--- src/rtl/game_flow_ctrl_pkg.sv ---
`default_nettype none
// ============================================================================
// Module      : game_flow_ctrl_pkg
// Description : Shared definitions for the Arkanoid flow sequencer: state
//               encodings, screen-select flag constants, playfield geometry
//               and a state-to-screen decode helper.
// Revision    : 1.0 - initial release
// ============================================================================
package game_flow_ctrl_pkg;

    // Flow state encodings (3-bit)
    localparam logic [2:0] S_INIT = 3'd0;
    localparam logic [2:0] S_PLAY = 3'd1;
    localparam logic [2:0] S_LOST = 3'd2;
    localparam logic [2:0] S_OVER = 3'd3;
    localparam logic [2:0] S_WIN  = 3'd4;

    // Width of the VGA vertical line counter
    localparam int VCNT_W = 11;

    // Screen-select flags, ordered {init, dead, win}; at most one bit set
    localparam logic [2:0] c_SCREEN_NONE = 3'b000;
    localparam logic [2:0] c_SCREEN_INIT = 3'b100;
    localparam logic [2:0] c_SCREEN_DEAD = 3'b010;
    localparam logic [2:0] c_SCREEN_WIN  = 3'b001;

    // Playfield geometry shared with the renderer and ball/paddle logic
    localparam int TOP  = 8;
    localparam int LEFT = 8;
    localparam int MAXX = 640;
    localparam int MAXY = 480;

    // Decode a flow state into its one-hot (or empty) screen-select flags
    function automatic logic [2:0] screen_flags(input logic [2:0] state);
        case (state)
            S_INIT:  return c_SCREEN_INIT;
            S_OVER:  return c_SCREEN_DEAD;
            S_WIN:   return c_SCREEN_WIN;
            default: return c_SCREEN_NONE;
        endcase
    endfunction

endpackage
`default_nettype wire

--- src/rtl/game_flow_ctrl_if.sv ---
`default_nettype none
// ============================================================================
// Module      : game_flow_ctrl_if
// Description : Bundle of the flow sequencer's game-side signals: VGA line
//               counter, button and datapath events in; screen flags, play
//               enable, lives and frame tick out.
// Revision    : 1.0 - initial release
// ============================================================================
interface game_flow_ctrl_if;
    import game_flow_ctrl_pkg::*;

    logic [VCNT_W-1:0] vcounter;
    logic              btn_start;
    logic              ball_lost;
    logic              bricks_cleared;
    logic              init;
    logic              dead;
    logic              win;
    logic              play_en;
    logic [2:0]        lives;
    logic              frame_tick;

    // Side that supplies timing/events and consumes the flow outputs
    modport master (
        output vcounter, btn_start, ball_lost, bricks_cleared,
        input  init, dead, win, play_en, lives, frame_tick
    );

    // The flow sequencer itself
    modport slave (
        input  vcounter, btn_start, ball_lost, bricks_cleared,
        output init, dead, win, play_en, lives, frame_tick
    );

endinterface
`default_nettype wire

--- src/rtl/game_flow_ctrl_frame_tick_gen.sv ---
`default_nettype none
// ============================================================================
// Module      : game_flow_ctrl_frame_tick_gen
// Description : Detects the VGA vertical counter wrapping to zero and emits a
//               registered one-cycle frame_tick. Reusable by any logic that
//               paces itself in frames.
// Revision    : 1.0 - initial release
// ============================================================================
module game_flow_ctrl_frame_tick_gen #(
    parameter int VCNT_W = 11
) (
    input  wire logic              clk,
    input  wire logic              rst_n,
    input  wire logic [VCNT_W-1:0] vcounter,
    output logic                   frame_tick
);

    logic [VCNT_W-1:0] r_vcounter_q;
    logic              r_frame_tick;
    logic              w_wrap;

    // A frame starts when the counter sits at 0 but did not last cycle, so a
    // counter parked at 0 yields only one pulse.
    assign w_wrap = (vcounter == '0) && (r_vcounter_q != '0);

    // Remember the previous line count and register the wrap pulse
    always_ff @(posedge clk or negedge rst_n) begin
        if (!rst_n) begin
            r_vcounter_q <= '0;
            r_frame_tick <= 1'b0;
        end else begin
            r_vcounter_q <= vcounter;
            r_frame_tick <= w_wrap;
        end
    end

    assign frame_tick = r_frame_tick;

endmodule
`default_nettype wire

--- src/rtl/game_flow_ctrl.sv ---
`default_nettype none
// ============================================================================
// Module      : game_flow_ctrl
// Description : Arkanoid screen/flow sequencer. Selects title, game-over and
//               win screens, enables ball/paddle motion, tracks lives and
//               times the respawn pause and game-over hold in frames.
// Config      : define WIN_SCREEN_EN to build the win screen; otherwise
//               bricks_cleared is ignored and win is tied low.
// Revision    : 1.0 - initial release
// ============================================================================
module game_flow_ctrl
    import game_flow_ctrl_pkg::*;
#(
    parameter int LIVES          = 3,
    parameter int RESPAWN_FRAMES = 60,
    parameter int OVER_FRAMES    = 180,
    parameter int CNT_W          = 8
) (
    input wire logic        clk,
    input wire logic        rst_n,
    game_flow_ctrl_if.slave bus
);

    localparam logic [2:0]       c_LIVES   = 3'(LIVES);
    localparam logic [CNT_W-1:0] c_RESPAWN = CNT_W'(RESPAWN_FRAMES);
    localparam logic [CNT_W-1:0] c_OVER    = CNT_W'(OVER_FRAMES);
    localparam logic [CNT_W-1:0] c_ONE     = CNT_W'(1);

    logic [2:0]       r_state;
    logic [2:0]       w_state_nxt;
    logic [2:0]       r_lives;
    logic [2:0]       w_lives_nxt;
    logic [CNT_W-1:0] r_countdown;
    logic [CNT_W-1:0] w_countdown_nxt;
    logic [CNT_W-1:0] w_countdown_dec;
    logic             r_btn_q;
    logic             w_start_rise;
    logic [2:0]       r_screen;
    logic             r_play_en;
    logic             w_frame_tick;

    game_flow_ctrl_frame_tick_gen #(
        .VCNT_W (VCNT_W)
    ) u_frame_tick_gen (
        .clk        (clk),
        .rst_n      (rst_n),
        .vcounter   (bus.vcounter),
        .frame_tick (w_frame_tick)
    );

    // A held button counts once: only the 0->1 transition is an event
    assign w_start_rise = bus.btn_start & ~r_btn_q;

    // The frame countdown saturates at zero rather than wrapping
    assign w_countdown_dec = (r_countdown != '0) ? (r_countdown - c_ONE) : '0;

    // Next-state, lives and countdown decode
    always_comb begin
        w_state_nxt     = r_state;
        w_lives_nxt     = r_lives;
        w_countdown_nxt = r_countdown;
        case (r_state)
            S_INIT: begin
                if (w_start_rise) begin
                    w_state_nxt = S_PLAY;
                    w_lives_nxt = c_LIVES;
                end
            end
            S_PLAY: begin
                // A lost ball outranks a cleared wall in the same cycle
                if (bus.ball_lost) begin
                    if (r_lives > 3'd1) begin
                        w_lives_nxt     = r_lives - 3'd1;
                        w_countdown_nxt = c_RESPAWN;
                        w_state_nxt     = S_LOST;
                    end else begin
                        w_lives_nxt     = 3'd0;
                        w_countdown_nxt = c_OVER;
                        w_state_nxt     = S_OVER;
                    end
                end
`ifdef WIN_SCREEN_EN
                else if (bus.bricks_cleared) begin
                    w_state_nxt = S_WIN;
                end
`endif
            end
            S_LOST: begin
                // Resume as the last pause frame is consumed
                if (r_countdown == '0) begin
                    w_state_nxt = S_PLAY;
                end else if (w_frame_tick) begin
                    w_countdown_nxt = w_countdown_dec;
                    if (r_countdown == c_ONE) begin
                        w_state_nxt = S_PLAY;
                    end
                end
            end
            S_OVER: begin
                // Start is only honoured once the hold has fully elapsed
                if (w_start_rise && (r_countdown == '0)) begin
                    w_state_nxt = S_INIT;
                end else if (w_frame_tick) begin
                    w_countdown_nxt = w_countdown_dec;
                end
            end
`ifdef WIN_SCREEN_EN
            S_WIN: begin
                if (w_start_rise) begin
                    w_state_nxt = S_INIT;
                end
            end
`endif
            default: begin
                w_state_nxt = S_INIT;
            end
        endcase
    end

    // State, counters and outputs; outputs decode the upcoming state so they
    // change on the same edge as the state register.
    always_ff @(posedge clk or negedge rst_n) begin
        if (!rst_n) begin
            r_state     <= S_INIT;
            r_lives     <= c_LIVES;
            r_countdown <= '0;
            r_btn_q     <= 1'b0;
            r_screen    <= c_SCREEN_INIT;
            r_play_en   <= 1'b0;
        end else begin
            r_state     <= w_state_nxt;
            r_lives     <= w_lives_nxt;
            r_countdown <= w_countdown_nxt;
            r_btn_q     <= bus.btn_start;
            r_screen    <= screen_flags(w_state_nxt);
            r_play_en   <= (w_state_nxt == S_PLAY);
        end
    end

    assign bus.init       = r_screen[2];
    assign bus.dead       = r_screen[1];
    assign bus.play_en    = r_play_en;
    assign bus.lives      = r_lives;
    assign bus.frame_tick = w_frame_tick;

`ifdef WIN_SCREEN_EN
    assign bus.win = r_screen[0];
`else
    // Without the win screen, bricks_cleared and the win flag bit go nowhere
    logic [1:0] w_unused_win;
    assign w_unused_win = {bus.bricks_cleared, r_screen[0]};
    assign bus.win      = 1'b0;
`endif

endmodule
`default_nettype wire

--- src/flat_wrapper.sv ---
// flat-port wrapper written by rule: the top's interface ports become plain ports
module game_flow_ctrl_flat import game_flow_ctrl_pkg::*;
#(
    parameter int LIVES          = 3,
    parameter int RESPAWN_FRAMES = 60,
    parameter int OVER_FRAMES    = 180,
    parameter int CNT_W          = 8
)
  (clk, rst_n, bus_vcounter, bus_btn_start, bus_ball_lost, bus_bricks_cleared, bus_init, bus_dead, bus_win, bus_play_en, bus_lives, bus_frame_tick);
  game_flow_ctrl_if bus_i ();
  input wire logic clk;
  input wire logic rst_n;
  input wire logic [$bits(bus_i.vcounter)-1:0] bus_vcounter;
  input wire logic [$bits(bus_i.btn_start)-1:0] bus_btn_start;
  input wire logic [$bits(bus_i.ball_lost)-1:0] bus_ball_lost;
  input wire logic [$bits(bus_i.bricks_cleared)-1:0] bus_bricks_cleared;
  output wire logic [$bits(bus_i.init)-1:0] bus_init;
  output wire logic [$bits(bus_i.dead)-1:0] bus_dead;
  output wire logic [$bits(bus_i.win)-1:0] bus_win;
  output wire logic [$bits(bus_i.play_en)-1:0] bus_play_en;
  output wire logic [$bits(bus_i.lives)-1:0] bus_lives;
  output wire logic [$bits(bus_i.frame_tick)-1:0] bus_frame_tick;
  assign bus_i.vcounter = bus_vcounter;
  assign bus_i.btn_start = bus_btn_start;
  assign bus_i.ball_lost = bus_ball_lost;
  assign bus_i.bricks_cleared = bus_bricks_cleared;
  assign bus_init = bus_i.init;
  assign bus_dead = bus_i.dead;
  assign bus_win = bus_i.win;
  assign bus_play_en = bus_i.play_en;
  assign bus_lives = bus_i.lives;
  assign bus_frame_tick = bus_i.frame_tick;
  game_flow_ctrl #(.LIVES(LIVES), .RESPAWN_FRAMES(RESPAWN_FRAMES), .OVER_FRAMES(OVER_FRAMES), .CNT_W(CNT_W)) u_core (.clk(clk), .rst_n(rst_n), .bus(bus_i));
endmodule
--- config.mk ---
export PLATFORM = ihp-sg13g2
export DESIGN_NAME = game_flow_ctrl_flat
export DESIGN_NICKNAME = d
export VERILOG_FILES = /design/src/rtl/game_flow_ctrl_pkg.sv /design/src/rtl/game_flow_ctrl_if.sv /design/src/rtl/game_flow_ctrl_frame_tick_gen.sv /design/src/rtl/game_flow_ctrl.sv /design/src/flat_wrapper.sv
export SDC_FILE = /design/constraint.sdc
export NUM_CORES = 1
export LEC_CHECK = 0
export BUFFER_PORTS_ARGS = -buffer_cell sg13g2_buf_2
export CAP_MARGIN = 20
export CORE_MARGIN = 22
export CORE_UTILIZATION = 55
export CTS_BUF_LIST = sg13g2_buf_2 sg13g2_buf_4 sg13g2_buf_8
export DETAILED_ROUTE_END_ITERATION = 6
export HOLD_SLACK_MARGIN = 0.06
export PLACE_DENSITY = 0.86
export SLEW_MARGIN = 5
export SYNTH_ARGS = -nofsm -noshare
export SYNTH_HDL_FRONTEND = slang
export SYNTH_SLANG_ARGS = --single-unit
export TNS_END_PERCENT = 10
--- constraint.sdc ---
create_clock -name clk -period 1.2 [get_ports clk]
set_input_delay 0.3 -clock clk [delete_from_list [all_inputs] [get_ports clk]]
set_output_delay 0.3 -clock clk [all_outputs]
set_load 0.1 [all_outputs]
==> PnR_summary.wiki, run 1 <==
{| class="wikitable"
! Metric !! Value
|-
| Number of endpoints with negative hold slack in the final report || 0
|-
| Startpoint Class || register
|-
| Die ar. || 12100 µm²
|-
| Reg clk slew, reported paths || 0.05 ns
|-
| TritonCTS clock tree || built
|-
| Number of well-tap cells placed || 0
|-
| Switching power || 0.904 mW
|-
| Syn nets || 141
|-
| Crit path DAT || 1.23 ns
|-
| Internal cell power || 2.02 mW
|-
| Metal4 routed wirelength || 129 µm
|-
| Highest routed layer || Metal4
|-
| Worst Hold Class || in2reg
|-
| Upper clock frequency limit || 889 MHz
|-
| Max transition margin || 90.8%
|-
| Die Wd || 110 µm
|-
| DR WL Metal3 || 1790 µm
|-
| Setup repair after global routing missed its margin || no
|-
| DRC violations left || 0
|-
| Initial cell density of the core || 56.8%
|-
| Detailed-router iteration count before antenna repair || 4
|-
| Antenna-violating nets left || 0
|-
| HPWL after detailed placement || 3210 µm
|-
| WP data required || 1.31 ns
|-
| FP Rows || 17
|-
| Maximum number of pins on one net before global-route repair || 9
|-
| P per Cell Area || 1050 nW/µm²
|-
| Area after DPL || 2650 µm²
|-
| Average wire per cell in the routed design || 23.6 µm
|-
| Cell count after placement || 159
|-
| Kind of critical path || reg2reg
|-
| Wire length of the first global-routing pass || 6500 µm
|-
| Root Buffer || sg13g2_buf_2
|-
| Total number of vias || 1075
|-
| Tcrit/Tclk final || 93.7%
|-
| Relative contribution of combinational cells to total power || 27.9%
|-
| Top post-synthesis cells by count || 29 x sg13g2_dfrbpq_1, 17 x sg13g2_o21ai_1, 10 x sg13g2_a21oi_1
|-
| Count of warnings emitted by yosys || 1
|-
| Number of clock buffers inserted by TritonCTS || 9
|-
| Worst vdd rail ir drop || 7.37 mV
|-
| Quantity of I/O buffers inserted on ports || 21
|-
| Fraction of power spent switching nets || 30.9%
|-
| Last weighted congestion value of the routability-driven placer || 0.541
|-
| Critical Path Fanout Max || 5
|-
| Clock tree buffer depth || 2
|-
| Antenna diode count || 0
|-
| Leakage || 104 nW
|-
| Transition time of the tightest slew-check pin || 0.230 ns
|-
| Clock network power share || 15.3%
|-
| Count of pins on the block boundary || 24
|-
| Result of the run || finished, final reports clean
|-
| Synthesized netlist cell count || 125
|-
| Part of the Yosys area used for sequential elements || 59.6%
|-
| Vias in the first global route || 1027
|-
| Kind of end point of the critical path || register
|-
| Vias per Instance || 6.07
|-
| Primary flip-flop cell chosen by synthesis mapping || sg13g2_dfrbpq_1
|-
| Core Box Area || 4190 µm²
|-
| Post-CTS Hold Fix Bufs || 0
|-
| Unique masters post-synth || 31
|-
| Top cell type's share of synthesized area || 59.6%
|-
| Largest clock skew in the final design || 0.00667 ns
|-
| Sum of routed wire segments on Metal2 || 2260 µm
|-
| Fin crit period || 1.12 ns
|-
| Largest area contributor in the synthesized netlist || sg13g2_dfrbpq_1
|-
| Most frequent cell after synthesis || sg13g2_dfrbpq_1
|-
| Number of nets at the end of the flow || 188
|-
| Total negative slack || 0 ns
|-
| Final non-filler cell total || 177
|-
| Total wire length || 4180 µm
|-
| Number of max-fanout violations in the final report || 0
|-
| Violation count after the first detailed-routing iteration || 57
|-
| Final design instance area without fill || 2800 µm²
|-
| Post-Syn Area per Cell || 19.1 µm²
|-
| Setup-violating endpoint count in the final report || 0
|-
| Final Max Tran Viols || 0
|-
| Max cap viols || 0
|-
| Fraction of final layout cells with drive strength greater than 1 || 28.8%
|-
| Skew-Pair Late Insertion Delay || 0.23 ns
|-
| Overflow left after global routing || 0
|-
| Top post-synthesis cells by area || sg13g2_dfrbpq_1 60%, sg13g2_o21ai_1 6.5%, sg13g2_a21oi_1 3.8%
|-
| Clock sinks || 29
|-
| Register bit total from synthesis || 29
|-
| Final standard cell utilization of the core || 66.8%
|-
| Netlist Area Pre-Place || 2380 µm²
|-
| Die boundary height || 110 µm
|-
| Sequential share of power || 56.8%
|-
| Antenna violations before repair || 0
|-
| GRT Total Usage || 5.05%
|-
| H-tree Lvls || 3
|-
| Area added between synthesis and finish || 17.6%
|}
## per-stage QoR
stage	power [mW]	hold WS, ns	setup WS (ns)
after floorplan	2.28	0.278	0.101
after detailed placement	2.48	0.292	0.0628
after global placement	2.43	0.288	0.0779
final	2.93	0.156	0.0757
after CTS	2.93	0.149	0.0448
after global routing	3.06	0.122	0.000897
## critical path: stages, from the launching register on
cell and delay [ns]:
sg13g2_dfrbpq_1 0.23, sg13g2_or4_2 0.29, sg13g2_nor4_2 0.17, sg13g2_a22oi_1 0.11, sg13g2_o21ai_1 0.07, sg13g2_nor2b_2 0.13
## timing repair
item | 4_1_cts | 5_1_grt
setup endpoints to repair | 0 | 7
resized for setup | 0 | 2
setup buffers | 0 | 2
## area by class of cell
cell class	count	area (µm²)
repair buffers	39	325
fillers	204	1390
multi-input cells	84	864
tie cells	1	7.26
clock inverters	3	16.3
clock buffers	13	118
flip-flops and latches	29	1430
inverters	8	45.4
## logic make-up after synthesis
| family | share of synthesized area, % |
|---|---|
| other cells | 0.305 |
| simple gates | 21.8 |
| flops | 59.6 |
| compound gates | 14.5 |
| buf+inv | 3.81 |
## path summary, 6_finish.rpt
kind / start / end / slack [ns] / cells past startpoint
max in group asynchronous: rst_n / u_core.u_frame_tick_gen.r_vcounter_q[4] / 0.62 / 2
worst max-delay path: u_core.r_countdown[6] / u_core.r_screen[1] / 0.08 / 5
min in group asynchronous: rst_n / u_core.u_frame_tick_gen.r_vcounter_q[7] / 0.27 / 1
worst min register to register: u_core.bus.lives[2] / u_core.bus.lives[2] / 0.31 / 1
worst max register to register: u_core.r_countdown[6] / u_core.r_screen[1] / 0.08 / 5
worst min-delay path: bus_vcounter[7] / u_core.u_frame_tick_gen.r_vcounter_q[7] / 0.16 / 1
## flip-flops by register name (all words and copies together), names as in the netlist
| signal | count |
|---|---|
| u_core.r_btn_q | 1 |
| u_core.r_state | 2 |
| u_core.r_screen | 2 |
| u_core.u_frame_tick_gen.r_vcounter_q | 11 |
| u_core.bus.play_en | 1 |
| u_core.bus.lives | 3 |
| u_core.r_countdown | 8 |
| u_core.u_frame_tick_gen.frame_tick | 1 |
## power by group through the flow
stage,Combinational [mW],Sequential [mW],Clock (mW)
floorplan,0.560,1.72,0
global placement,0.772,1.66,0
detailed placement,0.804,1.68,0
CTS,0.809,1.66,0.459
global route,0.878,1.68,0.502
finish,0.817,1.66,0.447
## layer usage
metal   vias to the layer above  GRT usage (%)
Metal1                      566              -
Metal2                      490           13.6
Metal3                       19           7.26
Metal4                        0          0.240
Metal5                        -              0
## layout by cell type, fill, tap and decap left out, drive strengths merged
cell | Yosys | routed
buf | 3 | 52
nand2b | 5 | 5
nand4 | 2 | 2
or2 | 2 | 2
o21ai | 17 | 17
and2 | 4 | 4
dfrbpq | 29 | 29
or4 | 2 | 2
a21o | 5 | 5
nor4 | 7 | 7
inv | 8 | 11
a21oi | 11 | 11
nor2 | 6 | 6
nor3 | 6 | 6
nand3b | 1 | 1
tielo | 1 | 1
and4 | 1 | 1
a22oi | 2 | 2
nand2 | 5 | 5
nand3 | 2 | 2
nor2b | 6 | 6
Note: power is estimated with default switching activity, not from simulation.
==> inputs of run 2 (changes only) <==
- CORE_UTILIZATION: 55 -> 45
- PLACE_DENSITY: 0.86 -> 0.73
- SKIP_CTS_REPAIR_TIMING: not set -> 1
==> run 2 against run 1 <==
- total power increased by 3.6%
- critical path type unchanged
- count of clock-buffer cells in the layout unchanged
- via count decreased by 6.9%
- largest cell class unchanged
- clock skew increased by 0.00076 ns
- die area increased by 13%
- worst setup slack improved by 0.015 ns
- largest power group unchanged
- highest routed layer unchanged
==> PnR_summary.wiki, run 2 (synthesized netlist as in run 1, its figures left out) <==
{| class="wikitable"
! Metric !! Value
|-
| Antenna-violating nets left || 0
|-
| Metal4 routed wirelength || 80 µm
|-
| Upper clock frequency limit || 902 MHz
|-
| Tcrit/Tclk final || 92.4%
|-
| Sequential share of power || 54.6%
|-
| Skew-Pair Late Insertion Delay || 0.22 ns
|-
| Die ar. || 13600 µm²
|-
| Crit path DAT || 1.20 ns
|-
| Largest clock skew in the final design || 0.00743 ns
|-
| Relative contribution of combinational cells to total power || 26.3%
|-
| Destination of the worst hold path || u_core.u_frame_tick_gen.r_vcounter_q[7]
|-
| Vias per Instance || 5.79
|-
| Max transition margin || 90.4%
|-
| Number of flip-flops in the largest register || 11
|-
| Vias in the first global route || 1016
|-
| Worst vdd rail ir drop || 13.4 mV
|-
| Kind of end point of the critical path || register
|-
| Cell mode on critical path || sg13g2_o21ai_1
|-
| Clock sinks || 29
|-
| Antenna violations before repair || 0
|-
| Most used cells in the layout excluding fill and tap cells || 26 x sg13g2_buf_2, 25 x sg13g2_dfrbpq_1, 17 x sg13g2_o21ai_1
|-
| Hold path depth || 1
|-
| Number of nets at the end of the flow || 184
|-
| Setup slack on the worst flop-to-flop path || 0.09 ns
|-
| Average wire per cell in the routed design || 22.6 µm
|-
| Total negative slack || 0 ns
|-
| Core Box Area || 5210 µm²
|-
| Die Wd || 117 µm
|-
| Transition time of the tightest slew-check pin || 0.240 ns
|-
| Number of well-tap cells placed || 0
|-
| Fill cell total of the finished layout || 296
|-
| Total area of sequential cells || 1430 µm²
|-
| Violation count after the first detailed-routing iteration || 70
|-
| Antenna diode count || 0
|-
| DRC violations left || 0
|-
| Overflow left after global routing || 0
|-
| Final Max Tran Viols || 0
|-
| Capture instance of the worst register-to-register path || u_core.r_countdown[5]
|-
| Setup-violating endpoint count in the final report || 0
|-
| Fraction of power spent switching nets || 29.3%
|-
| Clock network power share || 19.1%
|-
| Count of pins on the block boundary || 24
|-
| Result of the run || finished, final reports clean
|-
| Leakage || 162 nW
|-
| Last weighted congestion value of the routability-driven placer || 0.514
|-
| Worst flop-to-flop path startpoint || u_core.r_countdown[1]
|-
| TritonCTS clock tree || built
|-
| Maximum number of pins on one net before global-route repair || 9
|-
| Number of clock buffers inserted by TritonCTS || 9
|-
| Master of the slowest instance on the critical path || sg13g2_dfrbpq_1
|-
| Sum of routed wire segments on Metal2 || 2200 µm
|-
| Worst Hold Class || in2reg
|-
| FP Rows || 19
|-
| Wire length of the first global-routing pass || 6250 µm
|-
| Number of endpoints with negative hold slack in the final report || 0
|-
| Highest routed layer || Metal4
|-
| Total number of vias || 1001
|-
| GRT Total Usage || 4.23%
|-
| Final standard cell utilization of the core || 54.2%
|-
| Most common cell after layout, fill and taps aside || sg13g2_buf_2
|-
| Setup repair after global routing missed its margin || no
|-
| Reg2Reg Depth || 6
|-
| Die boundary height || 117 µm
|-
| Max cap viols || 0
|-
| HPWL after detailed placement || 2960 µm
|-
| Critical Path Fanout Max || 7
|-
| Reg clk slew, reported paths || 0.04 ns
|-
| Startpoint Class || register
|-
| DR WL Metal3 || 1630 µm
|-
| Multi-input gate area || 864 µm²
|-
| Worst Min Path Start || bus_vcounter[7]
|-
| Largest incremental delay on the critical path || 0.22 ns
|-
| Clock tree buffer depth || 2
|-
| Fin crit period || 1.11 ns
|-
| Internal cell power || 2.15 mW
|-
| Fraction of final layout cells with drive strength greater than 1 || 29.5%
|-
| Area added between synthesis and finish || 18.4%
|-
| WP data required || 1.29 ns
|-
| Switching power || 0.888 mW
|-
| H-tree Lvls || 3
|-
| Root Buffer || sg13g2_buf_4
|-
| Largest register by flop count || u_core.u_frame_tick_gen.r_vcounter_q
|-
| Initial cell density of the core || 45.8%
|-
| Kind of critical path || reg2reg
|-
| Detailed-router iteration count before antenna repair || 4
|-
| Quantity of I/O buffers inserted on ports || 21
|-
| Critical Path, Cell by Cell || nor4_2 -> a21oi_1 -> a21oi_2 -> buf_2 -> o21ai_1 -> o21ai_1
|-
| P per Cell Area || 1080 nW/µm²
|-
| Total wire length || 3910 µm
|-
| Number of max-fanout violations in the final report || 0
|}
==> run 2: changes by cell type in the layout (fill, tap and decap cells not counted) <==
| cell | change |
|---|---|
| sg13g2_buf_2 | -10 |
| sg13g2_buf_4 | +9 |
| sg13g2_buf_1 | -3 |
| sg13g2_dfrbpq_1 | -1 |
| sg13g2_dfrbpq_2 | +1 |
==> run 2: power groups by stage <==
stage | Sequential, mW | Clock [mW] | Combinational, mW
finish | 1.66 | 0.580 | 0.797
global route | 1.67 | 0.641 | 0.864
CTS | 1.65 | 0.595 | 0.794
detailed placement | 1.67 | 0 | 0.787
global placement | 1.66 | 0 | 0.769
floorplan | 1.72 | 0 | 0.560
==> run 2: worst max path at each step <==
stage	start	to
finish	u_core.r_countdown[1]	u_core.r_countdown[5]
global route	u_core.r_countdown[4]	u_core.r_screen[1]
CTS	u_core.r_countdown[4]	u_core.r_screen[1]
detailed placement	u_core.r_countdown[4]	u_core.r_screen[1]
global placement	bus_btn_start	u_core.r_countdown[5]
floorplan	u_core.bus.lives[2]	u_core.r_screen[1]
==> run 2: layout make-up <==
cell class	instances	area share, %
tie cells	1	0.257
multi-input cells	84	30.6
clock inverters	3	0.579
clock buffers	13	5.92
inverters	8	1.61
flip-flops and latches	29	50.6
repair buffers	35	10.4
==> run 2: through the flow <==
| stage | worst slack (ns) | std cells | hold WS, ns | instance area [µm²] | power [mW] |
|---|---|---|---|---|---|
| global placement | 0.0819 | 155 | 0.293 | 2620 | 2.43 |
| finish | 0.0910 | 173 | 0.179 | 2820 | 3.03 |
| CTS | 0.0357 | 171 | 0.171 | 2800 | 3.04 |
| detailed placement | 0.0607 | 155 | 0.297 | 2620 | 2.45 |
| floorplan | 0.101 | 125 | 0.278 | 2380 | 2.28 |
| global route | 0.00276 | 173 | 0.156 | 2820 | 3.18 |
==> run 2: critical path, delay by kind of cell (launching register included) <==
family / cells / cell delay, ns
AOI/OAI and AO/OA: 4 / 0.42
and+or+nand+nor: 1 / 0.20
DFF: 1 / 0.22
buffers and inverters: 1 / 0.14
==> run 2: metal layers <==
metal	vias up	track usage [%]
Metal1	559	-
Metal2	429	11.2
Metal3	13	6.33
Metal4	0	0
Metal5	-	0
==> inputs of run 3 (changes only) <==
- RECOVER_POWER: not set -> 50
- TNS_END_PERCENT: 10 -> 20
==> run 3 against run 2 <==
- register-to-register slack about the same
- flip-flop and latch count unchanged
- count of clock-buffer cells in the layout unchanged
- die area stayed put
- maximum frequency is 0.23% higher
- clock skew unchanged
- sequential share of layout area grew 0.39 points
- non-clock buffer count stayed put
- first-iteration DRC count fell by 23%
- core utilization down 0.42 points
- combinational power decreased by 0.5%
- critical path type unchanged
- highest routed layer unchanged
==> PnR_summary.wiki, run 3 (synthesized netlist as in run 1, its figures left out) <==
{| class="wikitable"
! Metric !! Value
|-
| DRC violations left || 0
|-
| Core Box Area || 5210 µm²
|-
| Largest register by flop count || u_core.u_frame_tick_gen.r_vcounter_q
|-
| Last weighted congestion value of the routability-driven placer || 0.514
|-
| Setup repair after global routing missed its margin || no
|-
| Setup-violating endpoint count in the final report || 0
|-
| Fin crit period || 1.11 ns
|-
| Final worst setup slack || 0.0935 ns
|-
| Max cap viols || 0
|-
| Overflow left after global routing || 0
|-
| Die boundary height || 117 µm
|-
| Worst vdd rail ir drop || 14.0 mV
|-
| Vias per Instance || 5.77
|-
| H-tree Lvls || 3
|-
| Upper clock frequency limit || 904 MHz
|-
| Hold path depth || 1
|-
| Root Buffer || sg13g2_buf_4
|-
| Worst Hold Class || in2reg
|-
| Tcrit/Tclk final || 92.2%
|-
| Detailed-router iteration count before antenna repair || 4
|-
| Critical Path Fanout Max || 4
|-
| Worst Min Path Start || bus_vcounter[7]
|-
| Worst flop-to-flop path startpoint || u_core.r_countdown[7]
|-
| Antenna diode count || 0
|-
| Transition time of the tightest slew-check pin || 0.240 ns
|-
| Number of max-fanout violations in the final report || 0
|-
| TritonCTS clock tree || built
|-
| Result of the run || finished, final reports clean
|-
| Leakage || 162 nW
|-
| Clock tree buffer depth || 2
|-
| Vias in the first global route || 1016
|-
| Skew-Pair Late Insertion Delay || 0.22 ns
|-
| Quantity of I/O buffers inserted on ports || 21
|-
| Antenna-violating nets left || 0
|-
| Violation count after the first detailed-routing iteration || 54
|-
| Most used cells in the layout excluding fill and tap cells || 25 x sg13g2_buf_1, 25 x sg13g2_dfrbpq_1, 17 x sg13g2_o21ai_1
|-
| Clock sinks || 29
|-
| Antenna violations before repair || 0
|-
| Number of well-tap cells placed || 0
|-
| Total wire length || 3880 µm
|-
| P per Cell Area || 1080 nW/µm²
|-
| Fraction of final layout cells with drive strength greater than 1 || 22.5%
|-
| Total number of vias || 999
|-
| Die Wd || 117 µm
|-
| Number of nets at the end of the flow || 184
|-
| Number of endpoints with negative hold slack in the final report || 0
|-
| Fill cell total of the finished layout || 302
|-
| Kind of critical path || reg2reg
|-
| Count of pins on the block boundary || 24
|-
| Kind of end point of the critical path || register
|-
| WP data required || 1.29 ns
|-
| Final non-filler cell total || 173
|-
| Number of clock buffers inserted by TritonCTS || 9
|-
| Startpoint Class || register
|-
| Max transition margin || 90.4%
|-
| Largest clock skew in the final design || 0.00743 ns
|-
| Setup slack on the worst flop-to-flop path || 0.09 ns
|-
| Capture instance of the worst register-to-register path || u_core.r_screen[1]
|-
| Maximum number of pins on one net before global-route repair || 9
|-
| Crit path DAT || 1.20 ns
|-
| Wire length of the first global-routing pass || 6250 µm
|-
| Total design power || 3.03 mW
|-
| Area added between synthesis and finish || 17.5%
|-
| Number of flip-flops in the largest register || 11
|-
| Cell count after placement || 155
|-
| GRT Total Usage || 4.23%
|-
| Placement-stage worst setup slack || 0.0607 ns
|-
| Reg2Reg Depth || 5
|-
| FP Rows || 19
|-
| Destination of the worst hold path || u_core.u_frame_tick_gen.r_vcounter_q[7]
|-
| Average wire per cell in the routed design || 22.4 µm
|-
| Final standard cell utilization of the core || 53.8%
|-
| Reg clk slew, reported paths || 0.04 ns
|-
| HPWL after detailed placement || 2960 µm
|-
| Initial cell density of the core || 45.8%
|-
| Total negative slack || 0 ns
|-
| Die ar. || 13600 µm²
|-
| Final Max Tran Viols || 0
|}
-- run 3: layer usage --
layer	GRT usage (%)	wire (µm)	vias up
Metal4	0	39	0
Metal3	6.33	1610	8
Metal1	-	-	563
Metal2	11.2	2230	428
Metal5	0	0	-
-- run 3: worst max path at each step --
| stage | end | start | cells after the start | slack [ns] |
|---|---|---|---|---|
| after floorplan | u_core.r_screen[1] | u_core.bus.lives[2] | 5 | 0.10 |
| after global placement | u_core.r_countdown[5] | bus_btn_start | 7 | 0.08 |
| after detailed placement | u_core.r_screen[1] | u_core.r_countdown[4] | 5 | 0.06 |
| after CTS | u_core.r_screen[1] | u_core.r_countdown[4] | 5 | 0.04 |
| after global routing | u_core.r_screen[1] | u_core.r_countdown[4] | 5 | 0.003 |
| final | u_core.r_screen[1] | u_core.r_countdown[7] | 5 | 0.09 |
-- run 3: cell type report --
cell class / instances / area (µm²) / share of cell area, %
flip-flops and latches: 29 / 1430 / 51.0
clock buffers: 13 / 167 / 5.96
multi-input cells: 84 / 864 / 30.8
repair buffers: 35 / 272 / 9.72
inverters: 8 / 45.4 / 1.62
clock inverters: 3 / 16.3 / 0.583
tie cells: 1 / 7.26 / 0.259
-- run 3: per-stage QoR --
step	hold WS (ns)	area (µm²)
finish	0.177	2800
global route	0.158	2800
CTS	0.171	2800
detailed placement	0.297	2620
global placement	0.293	2620
floorplan	0.278	2380
-- run 3: worst max-delay path, cell delays in order (launching register included) --
cell	delay, ns
sg13g2_dfrbpq_2	0.20
sg13g2_or4_2	0.30
sg13g2_nor4_2	0.18
sg13g2_a22oi_1	0.11
sg13g2_o21ai_1	0.08
sg13g2_nor2b_2	0.13
-- run 3: power by group --
group          switching, mW  internal (mW)
Sequential             0.112           1.55
Clock                  0.235          0.344
Combinational          0.540          0.252
Total                  0.887           2.14
